[src/rtl/data_mem_controller_pkg.sv]
// Shared types and constants for the data memory controller: FSM states,
// funct3 access codes and the alignment/legality check.
package data_mem_controller_pkg;

   typedef enum logic [1:0] {
      S_IDLE   = 2'b00,
      S_ACCESS = 2'b01,
      S_FAULT  = 2'b10,
      S_DONE   = 2'b11
   } state_t;

   localparam logic [2:0] LB  = 3'b000;
   localparam logic [2:0] LH  = 3'b001;
   localparam logic [2:0] LW  = 3'b010;
   localparam logic [2:0] LBU = 3'b100;
   localparam logic [2:0] LHU = 3'b101;
   localparam logic [2:0] SB  = 3'b000;
   localparam logic [2:0] SH  = 3'b001;
   localparam logic [2:0] SW  = 3'b010;

   // Stores only accept the signed-size codes; unsigned codes are load-only.
   function automatic logic access_illegal(input logic       is_write,
                                           input logic [2:0] f3,
                                           input logic [1:0] addr_lo);
      logic bad;
      case (f3)
         LB:      bad = 1'b0;
         LH:      bad = addr_lo[0];
         LW:      bad = (addr_lo != 2'b00);
         LBU:     bad = is_write;
         LHU:     bad = is_write | addr_lo[0];
         default: bad = 1'b1;
      endcase
      return bad;
   endfunction

endpackage

[src/rtl/data_mem_controller_load_store_align.sv]
// Combinational byte-lane steering for stores and lane select plus
// sign/zero extension for loads.
module load_store_align
   import data_mem_controller_pkg::*;
(
   input  logic [2:0]  i_funct3,
   input  logic [1:0]  i_addr_lo,
   input  logic [31:0] i_wdata,
   input  logic [31:0] i_rdata_word,
   output logic [3:0]  o_be,
   output logic [31:0] o_wdata,
   output logic [31:0] o_rdata
);

   logic [7:0]  w_byte;
   logic [15:0] w_half;

   assign w_byte = 8'(i_rdata_word >> {i_addr_lo, 3'b000});
   assign w_half = 16'(i_rdata_word >> {i_addr_lo[1], 4'b0000});

   // Size is funct3[1:0] for both loads and stores.
   always_comb begin
      o_be    = 4'b0000;
      o_wdata = 32'h0000_0000;
      case (i_funct3[1:0])
         2'b00: begin
            o_be    = 4'b0001 << i_addr_lo;
            o_wdata = {4{i_wdata[7:0]}};
         end
         2'b01: begin
            o_be    = 4'b0011 << i_addr_lo;
            o_wdata = {2{i_wdata[15:0]}};
         end
         2'b10: begin
            o_be    = 4'b1111;
            o_wdata = i_wdata;
         end
         default: begin
            o_be    = 4'b0000;
            o_wdata = 32'h0000_0000;
         end
      endcase
   end

   always_comb begin
      o_rdata = 32'h0000_0000;
      case (i_funct3)
         LB:      o_rdata = {{24{w_byte[7]}}, w_byte};
         LH:      o_rdata = {{16{w_half[15]}}, w_half};
         LW:      o_rdata = i_rdata_word;
         LBU:     o_rdata = {24'h00_0000, w_byte};
         LHU:     o_rdata = {16'h0000, w_half};
         default: o_rdata = 32'h0000_0000;
      endcase
   end

endmodule

[src/rtl/data_mem_controller.sv]
// Load/store unit front end: latches one pipeline memory request, runs it on
// the external bus with an ack timeout, and reports aligned/extended results.
module data_mem_controller
   import data_mem_controller_pkg::*;
#(
   parameter int TIMEOUT_CYCLES = 255
)(
   input  logic        clk,
   input  logic        rstN,
   input  logic        MemRead,
   input  logic        MemWrite,
   input  logic [2:0]  funct3,
   input  logic [31:0] addr,
   input  logic [31:0] wdata,
   output logic [31:0] rdata,
   output logic        mem_ready,
   output logic        misaligned,
   output logic        bus_err,
   output logic        mem_req,
   output logic        mem_we,
   output logic [29:0] mem_addr,
   output logic [3:0]  mem_be,
   output logic [31:0] mem_wdata,
   input  logic [31:0] mem_rdata,
   input  logic        mem_ack
);

   localparam logic [7:0] LP_CNT_LAST = 8'(TIMEOUT_CYCLES - 1);

   state_t      r_state;
   state_t      w_next;
   logic [7:0]  r_cnt;
   logic [31:0] r_addr;
   logic [31:0] r_wdata;
   logic [2:0]  r_funct3;
   logic        r_we;
   logic        r_mem_req;
   logic        r_mem_ready;
   logic [31:0] r_rdata;
   logic        r_misaligned;
   logic        r_bus_err;

   logic        w_start;
   logic        w_start_we;
   logic        w_bad;
   logic        w_timeout;
   logic [3:0]  w_be;
   logic [31:0] w_wdata_st;
   logic [31:0] w_rdata_ext;

   // A simultaneous read and write request is treated as a read.
   assign w_start    = MemRead | MemWrite;
   assign w_start_we = MemWrite & ~MemRead;
   assign w_bad      = access_illegal(w_start_we, funct3, addr[1:0]);
   assign w_timeout  = (r_cnt == LP_CNT_LAST);

   load_store_align u_align (
      .i_funct3     (r_funct3),
      .i_addr_lo    (r_addr[1:0]),
      .i_wdata      (r_wdata),
      .i_rdata_word (mem_rdata),
      .o_be         (w_be),
      .o_wdata      (w_wdata_st),
      .o_rdata      (w_rdata_ext)
   );

   always_ff @(posedge clk) begin
      if (!rstN) begin
         r_state <= S_IDLE;
      end else begin
         r_state <= w_next;
      end
   end

   // Ack has priority over the timeout in the same cycle.
   always_comb begin
      w_next = r_state;
      case (r_state)
         S_IDLE: begin
            if (w_start) begin
               w_next = w_bad ? S_FAULT : S_ACCESS;
            end else begin
               w_next = S_IDLE;
            end
         end
         S_ACCESS: begin
            if (mem_ack || w_timeout) begin
               w_next = S_DONE;
            end else begin
               w_next = S_ACCESS;
            end
         end
         S_FAULT: w_next = S_DONE;
         S_DONE:  w_next = S_IDLE;
         default: w_next = S_IDLE;
      endcase
   end

   always_ff @(posedge clk) begin
      if (!rstN) begin
         r_cnt        <= 8'd0;
         r_addr       <= 32'h0000_0000;
         r_wdata      <= 32'h0000_0000;
         r_funct3     <= 3'b000;
         r_we         <= 1'b0;
         r_mem_req    <= 1'b0;
         r_mem_ready  <= 1'b1;
         r_rdata      <= 32'h0000_0000;
         r_misaligned <= 1'b0;
         r_bus_err    <= 1'b0;
      end else begin
         r_mem_req   <= (w_next == S_ACCESS);
         r_mem_ready <= (w_next == S_IDLE) || (w_next == S_DONE);
         case (r_state)
            S_IDLE: begin
               if (w_start) begin
                  r_addr       <= addr;
                  r_wdata      <= wdata;
                  r_funct3     <= funct3;
                  r_we         <= w_start_we;
                  r_cnt        <= 8'd0;
                  r_rdata      <= 32'h0000_0000;
                  r_misaligned <= 1'b0;
                  r_bus_err    <= 1'b0;
               end
            end
            S_ACCESS: begin
               r_cnt <= r_cnt + 8'd1;
               if (mem_ack) begin
                  if (!r_we) begin
                     r_rdata <= w_rdata_ext;
                  end
               end else if (w_timeout) begin
                  r_bus_err <= 1'b1;
                  r_rdata   <= 32'h0000_0000;
               end
            end
            S_FAULT: begin
               r_misaligned <= 1'b1;
               r_rdata      <= 32'h0000_0000;
            end
            default: ;
         endcase
      end
   end

   assign rdata      = r_rdata;
   assign mem_ready  = r_mem_ready;
   assign misaligned = r_misaligned;
   assign bus_err    = r_bus_err;
   assign mem_req    = r_mem_req;
   assign mem_we     = r_we & r_mem_req;
   assign mem_addr   = r_addr[31:2];
   assign mem_be     = r_mem_req ? w_be : 4'b0000;
   assign mem_wdata  = (r_mem_req && r_we) ? w_wdata_st : 32'h0000_0000;

endmodule
[config.mk]
export PLATFORM = ihp-sg13g2
export DESIGN_NAME = data_mem_controller
export DESIGN_NICKNAME = d
export VERILOG_FILES = /design/src/rtl/data_mem_controller_pkg.sv /design/src/rtl/data_mem_controller_load_store_align.sv /design/src/rtl/data_mem_controller.sv
export SDC_FILE = /design/constraint.sdc
export NUM_CORES = 1
export LEC_CHECK = 0
export BUFFER_PORTS_ARGS = -buffer_cell sg13g2_buf_2
export CORE_MARGIN = 30
export CORE_UTILIZATION = 48
export CTS_BUF_LIST = sg13g2_buf_16
export CTS_CLUSTER_DIAMETER = 80
export DETAILED_ROUTE_END_ITERATION = 7
export PLACE_DENSITY = 0.88
export SYNTH_ARGS = -nofsm -noshare
export SYNTH_HDL_FRONTEND = slang
export SYNTH_SLANG_ARGS = --single-unit
[constraint.sdc]
create_clock -name clk -period 1.1 [get_ports clk]
set_input_delay 0.22 -clock clk [delete_from_list [all_inputs] [get_ports clk]]
set_output_delay 0.22 -clock clk [all_outputs]
set_load 0.03 [all_outputs]
-- After elaboration in Yosys (flattened, before gate mapping)
Index checks and enable logic that the tools add are counted.
- register bits: 114
- word-level logic and storage cells: 81
- multiplexer cells: 22
- reductions and logical operators: 17
- shift-type cells: 4
- equality and inequality tests: 21
- bitwise logic cells: 5
- $add $sub $neg: 1
- operator list (operator ; count):
    case mux 32 bit (3 select lines) ; 2
    two-way mux 32 bit ; 5
    case mux 32 bit (5 select lines) ; 1
    right shift 32 x 5 -> 16 bit ; 1
    right shift 32 x 5 -> 8 bit ; 1
    case mux 8 bit (2 select lines) ; 1
    equality test 3 bit (second input constant) ; 4
    case mux 4 bit (3 select lines) ; 1
    adder 8 x 1 -> 8 bit (second input constant) ; 1
    equality test 2 bit (second input constant) ; 4
    equality test 8 bit (second input constant) ; 1
    two-way mux 8 bit ; 1
    case mux 2 bit (4 select lines) ; 1
    AND reduction 4 bit ; 2
    equality test 2 x 1 -> 1 bit (second input constant) ; 3
    equality test 3 x 1 -> 1 bit (second input constant) ; 2
    equality test 3 x 2 -> 1 bit (second input constant) ; 2
    logical NOT 2 bit ; 3
    logical NOT 3 bit ; 2
    two-way mux 2 bit ; 3
    inequality test 2 bit (second input constant) ; 3
    inequality test 3 bit (second input constant) ; 2
    AND reduction 2 bit ; 3
    nonzero test 2 bit ; 3
    12 further kinds ; 18

-- Depth between registers and ports, before layout
Gate-level depths: netlist of run 1.
- word-level depth: 9
- gate-level depth with buffers: 9
- gate-level depth less buffers: 5

-- Cells and area by module
A second synthesis of run 1 with hierarchy kept.
- cell total of the unflattened synthesis: 802
- area, all modules: 11704.3 µm²
- by module, submodules not included (module ; cells each ; times used ; sequential area each (µm²) ; area each (µm²)):
    data_mem_controller ; 602 ; 1 ; 5584.7 ; 9734.3
    load_store_align ; 200 ; 1 ; 0.0 ; 1970.1

-- Least setup slack after synthesis of run 1
Ideal clock, no wire load.
- kind: register to output
- start: register r_funct3[0]
- end: output mem_wdata[13]
- stages on the path, launching flop included: 7
- setup slack: -42 ps
- arrival time: 922 ps
- path buffers: 3
- path through: dfrbpq_1 > buf_4 > inv_1 > buf_1 > buf_1 > o21ai_1 > a21oi_1
- longest elaborated chain between the ends: 3
- ends and longest elaborated chain (element ; line ; RTL):
    start: declaration ; data_mem_controller.sv:35 ; logic [2:0] r_funct3;
    start signal: assignment ; data_mem_controller.sv:119 ; r_funct3 <= funct3;
    equality test 2 bit, or another cell as far along ; data_mem_controller_load_store_align.sv:25 ; case (i_funct3[1:0])
    case mux 32 bit (3 select lines) (*) ; data_mem_controller_load_store_align.sv:25 ;
    two-way mux 32 bit (*) ; data_mem_controller.sv:155 ; assign mem_wdata = (r_mem_req && r_we) ? w_wdata_st : 32'h0000_0000;
    end: declaration ; data_mem_controller.sv:23 ; output logic [31:0] mem_wdata,
Every way passes the cells marked *; elsewhere a longest branch is shown, timed or not.

-- Final worst setup path of run 1
- start: register r_funct3[1]
- end: output mem_wdata[15]
Same word-level chain as after synthesis.

==> results of run 1 <==
==> worst min-delay path: cells and delay by family <==
kind                   cells  cell delay [ns]
buffers and inverters      1             0.06
and+or+nand+nor            1             0.04
AOI/OAI and AO/OA          1             0.05
==> how the worst max path moves through the flow <==
stage / start / endpoint / slack [ns]
final: r_funct3[1]$_SDFFE_PN0P_ / mem_wdata[15] / -0.32
after global routing: r_funct3[1]$_SDFFE_PN0P_ / mem_wdata[15] / -0.37
after CTS: r_funct3[1]$_SDFFE_PN0P_ / mem_wdata[15] / -0.30
after detailed placement: rstN / rdata[22]$_SDFFE_PN0P_ / -0.05
after global placement: r_funct3[1]$_SDFFE_PN0P_ / rdata[19]$_SDFFE_PN0P_ / -0.03
after floorplan: r_funct3[0]$_SDFFE_PN0P_ / mem_wdata[28] / -0.04
==> registers in the layout, indices dropped and copies added (netlist names) <==
register	count
r_addr	32
misaligned	1
r_funct3	3
r_wdata	32
r_cnt	8
rdata	32
r_we	1
bus_err	1
mem_ready	1
r_state	2
mem_req	1
==> cells by family after synthesis <==
kind of cell	synth area share, %
flip-flops	48.70
AND/OR/NAND/NOR	22.37
AO/OA/AOI/OAI	17.02
multiplexers	2.215
buffers and inverters	9.635
other	0.06328
==> placed cells by master, fill, tap and decap left out, types with 23 or more instances in the layout <==
cell type	netlist	final
buf_1	52	69
and2_1	40	32
buf_16	0	56
a21oi_1	118	76
nand2_1	119	96
inv_1	14	25
buf_8	18	60
o21ai_1	62	62
nand2b_1	68	68
nand2_2	0	23
tiehi	1	114
buf_2	11	199
a21oi_2	0	42
dfrbpq_1	114	109
==> power by group <==
part | internal [mW] | switching [mW]
Clock | 6.47 | 2.07
Combinational | 1.62 | 1.69
Sequential | 6.20 | 0.201
==> routing by layer <==
metal	wire, µm	global-route usage (%)	vias up
Metal1	-	-	3323
Metal2	17380	23.30	3117
Metal3	15590	15.29	312
Metal4	2261	0.7473	0
Metal5	0	0	-
==> metrics by stage <==
stage          cell area, µm²  hold slack (ns)  total power [mW]  setup TNS, ns
6_report                18330           0.1014             18.26         -8.794
5_1_grt                 18330          0.06221             18.80         -12.46
4_1_cts                 17800          0.08421             17.91         -8.247
3_5_place_dp            14510           0.2750             9.159        -0.7547
3_3_place_gp            14510           0.2711             9.083        -0.1334
2_1_floorplan           12360           0.2802             8.346        -0.4008
==> area by class of cell <==
cell class | count | share of cell area [%]
clock buffers | 49 | 12.13
tie cells | 114 | 4.515
flip-flops and latches | 114 | 30.52
repair buffers | 353 | 23.47
inverters | 15 | 0.6238
clock inverters | 14 | 0.4158
multi-input cells | 527 | 28.33
==> repair_timing <==
action	4_1_cts	5_1_grt
resized for setup	136	72
endpoints found under the setup margin	63	108
gates cloned	0	0
pin swaps	37	44
setup buffers	12	24
==> reports/metrics.yaml, run 1 <==
detailed_routing:
  firstDrtPassIters: 4
  routed_wirelength_um: 35240
  wl_per_cell_um: 29.71
  vias_per_cell: 5.693
  drc: 0
  ant_nets: 0
  num_vias: 6752
  drt_iter0_drc: 446
cells_and_area:
  layout.cells.non_filler: 1186
  syn_to_final_growth_pct: 59.78
  drive_above_1_share_pct: 37.35
  nFillCells: 857
  antennaDiodeCount: 0
  fin_util_pct: 78.66
  multi_input_area_mm2: 0.005191
  regArea_mm2: 0.005594
  fin_nets: 1278
floorplanning:
  die_w_um: 214.6
  fp.coreArea_mm2: 0.02330
  initial_core_util_pct: 49.23
  die_h_um: 214.6
  taps: 0
  ios: 207
  die_area_mm2: 0.04604
  rows: 40
global_route:
  grt_usage_pct: 9.605
  grt_max_degree: 17
  antenna_found_initial: 0
  grt_pass1_vias: 6658
  gr-total-overflow: 0
  grt_pass1_wl_um: 48770
sta:
  final-setup-viol-count: 54
  setup_ws_ns: -0.3226
  drv_fanout: 1
  rsz0062_at_grt: "yes"
  drv_slew: 0
  hold_viol_final: 0
  fin_crit_sh_pct: 129.3
  min_period_ns: 1.423
  fmax_mhz: 702.9
  max_slew.worst_pin.slew_ns: 0.2428
  slew-limit-headroom_pct: 90.32
  worst_clock_skew_ns: 0.01361
pwr:
  p_leak_nw: 520.1
  irDropWorstVdd_uv: 12430
  powerDensity_mw_per_mm2: 996.5
yosys:
  post_synth_inst_count: 746
  synth.most_common_cell: "nand2_1"
  synth.top_cell.area_share_pct: 48.70
  synthFlopType: "dfrbpq_1"
  netlist_area_mm2: 0.01147
  ys_warn_count: 1
  ys_ff_latch: 114
  synth_area_leaders: "dfrbpq_1 (49%), a21oi_1 (9.3%), nand2_1 (7.5%), nand2b_1 (5.4%), o21ai_1 (4.9%)"
  synthDistinctLibCells: 29
  synth_top_area_cell: "dfrbpq_1"
  avgSynthCellArea_um2: 15.37
  yosys-top-cells-count: "nand2_1 (119), a21oi_1 (118), dfrbpq_1 (114)"
  ys_seq_area_share_pct: 48.70
cts:
  cts_max_level: 5
  numClockSinks: 114
  path_clk_slew_ns: 0.02
  clock_tree.buffer_depth: 3
  ctsHoldBuffers: 0
  root_buffer: "buf_16"
  worstSkewPairLatency_ns: 0.29
  cts_tree: "done"
  cts_made_buffers: 49
critical_path:
  ff2ff_setup_slack_ns: -0.12
  arrival_ns: 1.20
  rr_worst_depth: 11
  critPathBufInv: 4
  cp_slowest_cell: "dfrbpq_2"
  crit_path_end_kind: "output port"
  worstSetupPathType: "reg -> out"
  cpLargestDelayFamily: "buffers and inverters"
  r2r-end: "rdata[30]$_SDFFE_PN0P_"
  cp_max_fo: 7
  slowest_delay_ns: 0.18
  start_kind: "flip-flop"
  crit_path_cell_trace: "buf_8 -> buf_16 -> buf_1 -> nor2b_2 -> o21ai_1 -> a21oi_1 -> buf_2"
  required_ns: 0.88
  path_depth: 7
  r2r_start: "r_funct3[1]$_SDFFE_PN0P_"
placed_design:
  gp_congestion: 0.6034
  dp_worst_setup_slack_ns: -0.05321
  portBuffers: 206
  place_inst: 1091
  dp_hpwl_um: 25110
status:
  outcome: "finished with violations"
  violations: "fanout limit, setup timing"
run:
  drv_cap: 0
worst_hold_path:
  min_to: "r_wdata[12]$_SDFFE_PN0P_"
  hp-start: "wdata[12]"
  whs_path_depth: 3
  hold_path.class: "in -> reg"
Power figures use the tool's default switching activity.
==> run 2: changes to the inputs <==
- CORE_MARGIN: 30 -> 25
- clock period: 1.1 -> 1.2 ns (I/O delays scaled with it)
==> reports/metrics.yaml, run 2 (synthesis results as in run 1) <==
worst_hold_path:
  hp-start: "addr[9]"
  min_to: "r_addr[9]$_SDFFE_PN0P_"
  hold_path.class: "in -> reg"
  whs_path_depth: 3
pwr:
  pwr-share-clk_pct: 47.5
  p_int_mw: 12.96
  power_frac_seq_pct: 35.7
  p_leak_nw: 543.6
  powerDensity_mw_per_mm2: 935.4
  swShare_pct: 21.37
  netSwitchingPower_mw: 3.524
  power.share.combinational_pct: 16.9
  total_power_mw: 16.49
  irDropWorstVdd_uv: 17930
cts:
  numClockSinks: 114
  worstSkewPairLatency_ns: 0.29
  cts_max_level: 5
  ctsHoldBuffers: 0
  path_clk_slew_ns: 0.02
  root_buffer: "buf_16"
  cts_made_buffers: 49
  cts_tree: "done"
  clock_tree.buffer_depth: 3
critical_path:
  cp_max_fo: 5
  worstSetupPathType: "reg -> out"
  rr_worst_depth: 8
  slowest_delay_ns: 0.23
  critPathBufInv: 3
  crit_path_end_kind: "output port"
  ff2ff_setup_slack_ns: 0.02
  r2r_start: "r_addr[0]$_SDFFE_PN0P_"
  required_ns: 0.96
  cpLargestDelayFamily: "buffers and inverters"
  r2r-end: "rdata[19]$_SDFFE_PN0P_"
  crit_path_cell_trace: "inv_4 -> nor2_2 -> buf_2 -> nand2_2 -> a21oi_2 -> buf_8"
  arrival_ns: 1.12
  cp_slowest_cell: "dfrbpq_2"
  start_kind: "flip-flop"
  path_depth: 6
sta:
  setup_ws_ns: -0.1601
  max_slew.worst_pin.slew_ns: 0.2631
  rsz0062_at_grt: "yes"
  min_period_ns: 1.360
  drv_slew: 0
  final-setup-viol-count: 36
  drv_fanout: 1
  totalNegativeSetupSlack_ns: -3.962
  hold_viol_final: 0
  fin_hold_ws_ns: 0.1220
  fin_crit_sh_pct: 113.3
  fmax_mhz: 735.3
  worst_clock_skew_ns: 0.008655
  slew-limit-headroom_pct: 89.51
floorplanning:
  rows: 40
  die_area_mm2: 0.04185
  die_h_um: 204.6
  initial_core_util_pct: 49.23
  fp.coreArea_mm2: 0.02330
  die_w_um: 204.6
  ios: 207
  taps: 0
global_route:
  grt_pass1_vias: 6487
  grt_pass1_wl_um: 45910
  gr-total-overflow: 0
  antenna_found_initial: 0
  grt_max_degree: 17
  grt_usage_pct: 9.731
cells_and_area:
  syn_to_final_growth_pct: 53.68
  final_cell_mix: "buf_2 (205), tiehi (114), dfrbpq_1 (110)"
  fin_util_pct: 75.65
  fin_nets: 1259
  drive_above_1_share_pct: 32.82
  multi_input_area_mm2: 0.005030
  design_area_mm2: 0.01763
  antennaDiodeCount: 0
  final_common_cell: "buf_2"
  regArea_mm2: 0.005592
  nFillCells: 916
  layout.cells.non_filler: 1167
placed_design:
  gp_congestion: 0.5953
  dpl_cell_area_mm2: 0.01414
  dp_hpwl_um: 23640
  portBuffers: 206
  place_inst: 1081
  dp_worst_setup_slack_ns: -0.04969
detailed_routing:
  routed_wirelength_um: 31960
  wl_per_cell_um: 27.38
  wl_metal3_um: 13960
  metal2Wirelength_um: 16310
  vias_per_cell: 5.540
  metal4WireLength_um: 1675
  num_vias: 6465
  drc: 0
  ant_nets: 0
  drt_iter0_drc: 405
  firstDrtPassIters: 5
run:
  drv_cap: 0
status:
  violations: "fanout limit, setup timing"
  outcome: "finished with violations"
run 2: changes by cell type in the layout (fill, tap and decap cells not counted), moves of 3 or more:
cell / delta
a21oi_1: +24
a21oi_2: -24
buf_8: -18
buf_4: -8
and2_1: +7
and2_2: -7
buf_2: +6
nor2_1: +3
nor2_2: -3
run 2: area by class of cell:
cell class | instances | share of cell area [%]
multi-input combinational | 527 | 28.54
timing repair buffer | 334 | 21.46
clock buffer | 49 | 12.61
inverter | 15 | 0.5353
tie | 114 | 4.694
sequential | 114 | 31.73
clock inverter | 14 | 0.4324
run 2: worst min-delay path: cells and delay by family:
kind | cells | cell delay, ns
buffers and inverters | 1 | 0.06
AND/OR/NAND/NOR | 1 | 0.03
AO/OA/AOI/OAI | 1 | 0.05
run 2: layer usage:
metal | track usage [%] | up-vias | share of wire (%)
Metal5 | 0 | - | 0.022
Metal4 | 0.7262 | 4 | 5.2
Metal3 | 15.28 | 251 | 44
Metal2 | 23.92 | 2922 | 51
Metal1 | - | 3288 | -
run 2: worst max-delay path by stage:
stage	start	endpoint	slack, ns
floorplan	r_funct3[0]$_SDFFE_PN0P_	mem_wdata[13]	0.04
global placement	r_funct3[1]$_SDFFE_PN0P_	mem_wdata[10]	0.03
detailed placement	r_funct3[1]$_SDFFE_PN0P_	mem_wdata[10]	-0.05
CTS	r_funct3[1]$_SDFFE_PN0P_	mem_wdata[30]	-0.15
global route	r_funct3[0]$_SDFFE_PN0P_	mem_wdata[10]	-0.24
finish	r_funct3[0]$_SDFFE_PN0P_	mem_wdata[10]	-0.16
run 2: power groups by stage:
stage | Combinational (mW) | Sequential, mW | Clock (mW)
after detailed placement | 2.36 | 5.88 | 0
after floorplan | 1.78 | 5.86 | 0
after global placement | 2.31 | 5.87 | 0
final | 2.78 | 5.88 | 7.83
after global routing | 2.99 | 5.91 | 8.10
after CTS | 2.53 | 5.86 | 7.88
run 2: timing repair:
item / 4_1_cts / 5_1_grt
hold endpoints to repair: 0 / 0
setup buffers: 10 / 16
gates resized for setup: 90 / 81
pin swaps: 22 / 25
setup endpoints to repair: 37 / 83
==> run 3: changes to the inputs <==
- SETUP_SLACK_MARGIN: default -> 0.02
==> reports/metrics.yaml, run 3 (synthesis results as in run 1) <==
status:
  outcome: "finished with violations"
  violations: "fanout limit, setup timing"
global_route:
  grt_max_degree: 17
  grt_pass1_wl_um: 46060
  antenna_found_initial: 0
  grt_pass1_vias: 6511
  gr-total-overflow: 0
  grt_usage_pct: 9.761
floorplanning:
  fp.coreArea_mm2: 0.02330
  die_h_um: 204.6
  taps: 0
  die_w_um: 204.6
  ios: 207
  rows: 40
  die_area_mm2: 0.04185
  initial_core_util_pct: 49.23
cells_and_area:
  nFillCells: 892
  drive_above_1_share_pct: 34.52
  fin_util_pct: 76.67
  layout.cells.non_filler: 1176
  fin_nets: 1268
  final_common_cell: "buf_2"
  syn_to_final_growth_pct: 55.75
  final_cell_mix: "buf_2 (203), tiehi (114), dfrbpq_1 (108)"
  antennaDiodeCount: 0
detailed_routing:
  drt_iter0_drc: 456
  metal2Wirelength_um: 16480
  metal4WireLength_um: 1893
  wl_per_cell_um: 27.50
  firstDrtPassIters: 4
  drc: 0
  vias_per_cell: 5.545
  ant_nets: 0
  num_vias: 6521
  routed_wirelength_um: 32340
  wl_metal3_um: 13920
critical_path:
  worstSetupPathType: "reg -> out"
  required_ns: 0.96
  critPathBufInv: 3
  cpLargestDelayFamily: "buffers and inverters"
  crit_path_end_kind: "output port"
  arrival_ns: 1.10
  ff2ff_setup_slack_ns: 0
  start_kind: "flip-flop"
  r2r-end: "rdata[0]$_SDFFE_PN0P_"
  r2r_start: "r_cnt[5]$_SDFFE_PN0P_"
  cp_max_fo: 5
  slowest_delay_ns: 0.22
  rr_worst_depth: 8
  crit_path_cell_trace: "inv_4 -> nor2_2 -> buf_2 -> nand2_2 -> a21oi_2 -> buf_4"
  cp_slowest_cell: "dfrbpq_2"
sta:
  rsz0062_at_grt: "yes"
  drv_slew: 0
  drv_fanout: 1
  hold_viol_final: 0
  min_period_ns: 1.342
  fin_crit_sh_pct: 111.8
  fmax_mhz: 745.1
  max_slew.worst_pin.slew_ns: 0.2400
  totalNegativeSetupSlack_ns: -3.710
  slew-limit-headroom_pct: 90.43
  final-setup-viol-count: 36
  setup_ws_ns: -0.1421
  worst_clock_skew_ns: 0.01172
placed_design:
  dp_worst_setup_slack_ns: -0.04969
  portBuffers: 206
  dp_hpwl_um: 23640
  place_inst: 1081
  gp_congestion: 0.5953
pwr:
  p_leak_nw: 535.6
  irDropWorstVdd_uv: 13180
  total_power_mw: 16.62
  powerDensity_mw_per_mm2: 930.3
cts:
  worstSkewPairLatency_ns: 0.29
  cts_made_buffers: 49
  path_clk_slew_ns: 0.02
  ctsHoldBuffers: 0
  cts_max_level: 5
  clock_tree.buffer_depth: 3
  numClockSinks: 114
  root_buffer: "buf_16"
  cts_tree: "done"
worst_hold_path:
  whs_path_depth: 3
  min_to: "r_addr[9]$_SDFFE_PN0P_"
  hold_path.class: "in -> reg"
  hp-start: "addr[9]"
run:
  drv_cap: 0
run 3: repair_timing:
action / in CTS / in global routing
gates resized for setup: 91 / 111
pin swaps: 25 / 27
endpoints found under the setup margin: 48 / 72
setup buffers: 15 / 19
run 3: final cells by class:
class                      count  area, µm²  area share (%)
timing repair buffer         343       3950           22.11
clock inverter                14      76.20          0.4266
inverter                      15      94.35          0.5282
clock buffer                  49       2223           12.44
multi-input combinational    527       5097           28.53
sequential                   114       5596           31.33
tie                          114      827.4           4.632
run 3: worst max path at each step:
stage	start	endpoint	slack, ns	depth (start not counted)
finish	r_funct3[0]$_SDFFE_PN0P_	mem_wdata[10]	-0.14	6
floorplan	r_funct3[0]$_SDFFE_PN0P_	mem_wdata[13]	0.04	6
global route	r_funct3[1]$_SDFFE_PN0P_	mem_wdata[10]	-0.22	5
detailed placement	r_funct3[1]$_SDFFE_PN0P_	mem_wdata[10]	-0.05	5
global placement	r_funct3[1]$_SDFFE_PN0P_	mem_wdata[10]	0.03	5
CTS	r_funct3[1]$_SDFFE_PN0P_	mem_wdata[30]	-0.15	6
run 3: power breakdown:
| group | internal, mW | switching (mW) | total, mW |
|---|---|---|---|
| Sequential | 5.68 | 0.201 | 5.88 |
| Combinational | 1.43 | 1.47 | 2.90 |
| Clock | 5.93 | 1.89 | 7.83 |
| Total | 13.1 | 3.57 | 16.6 |
run 3: routing by layer:
layer | up-vias | GRT usage (%) | part of all wire (%)
Metal5 | - | 0 | 0.14
Metal4 | 4 | 0.7262 | 5.9
Metal3 | 269 | 15.29 | 43
Metal2 | 2938 | 24.05 | 51
Metal1 | 3310 | - | -
run 3: tightest hold or removal path, stage by stage:
cell and delay (ns):
buf_2 0.06, nand2_1 0.03, a21oi_1 0.05
run 3: through the flow:
step | instance area, µm² | hold WS (ns)
4_1_cts | 17050 | 0.1080
3_3_place_gp | 14140 | 0.2711
5_1_grt | 17860 | 0.07121
6_report | 17860 | 0.1219
2_1_floorplan | 12290 | 0.2802
3_5_place_dp | 14140 | 0.2763
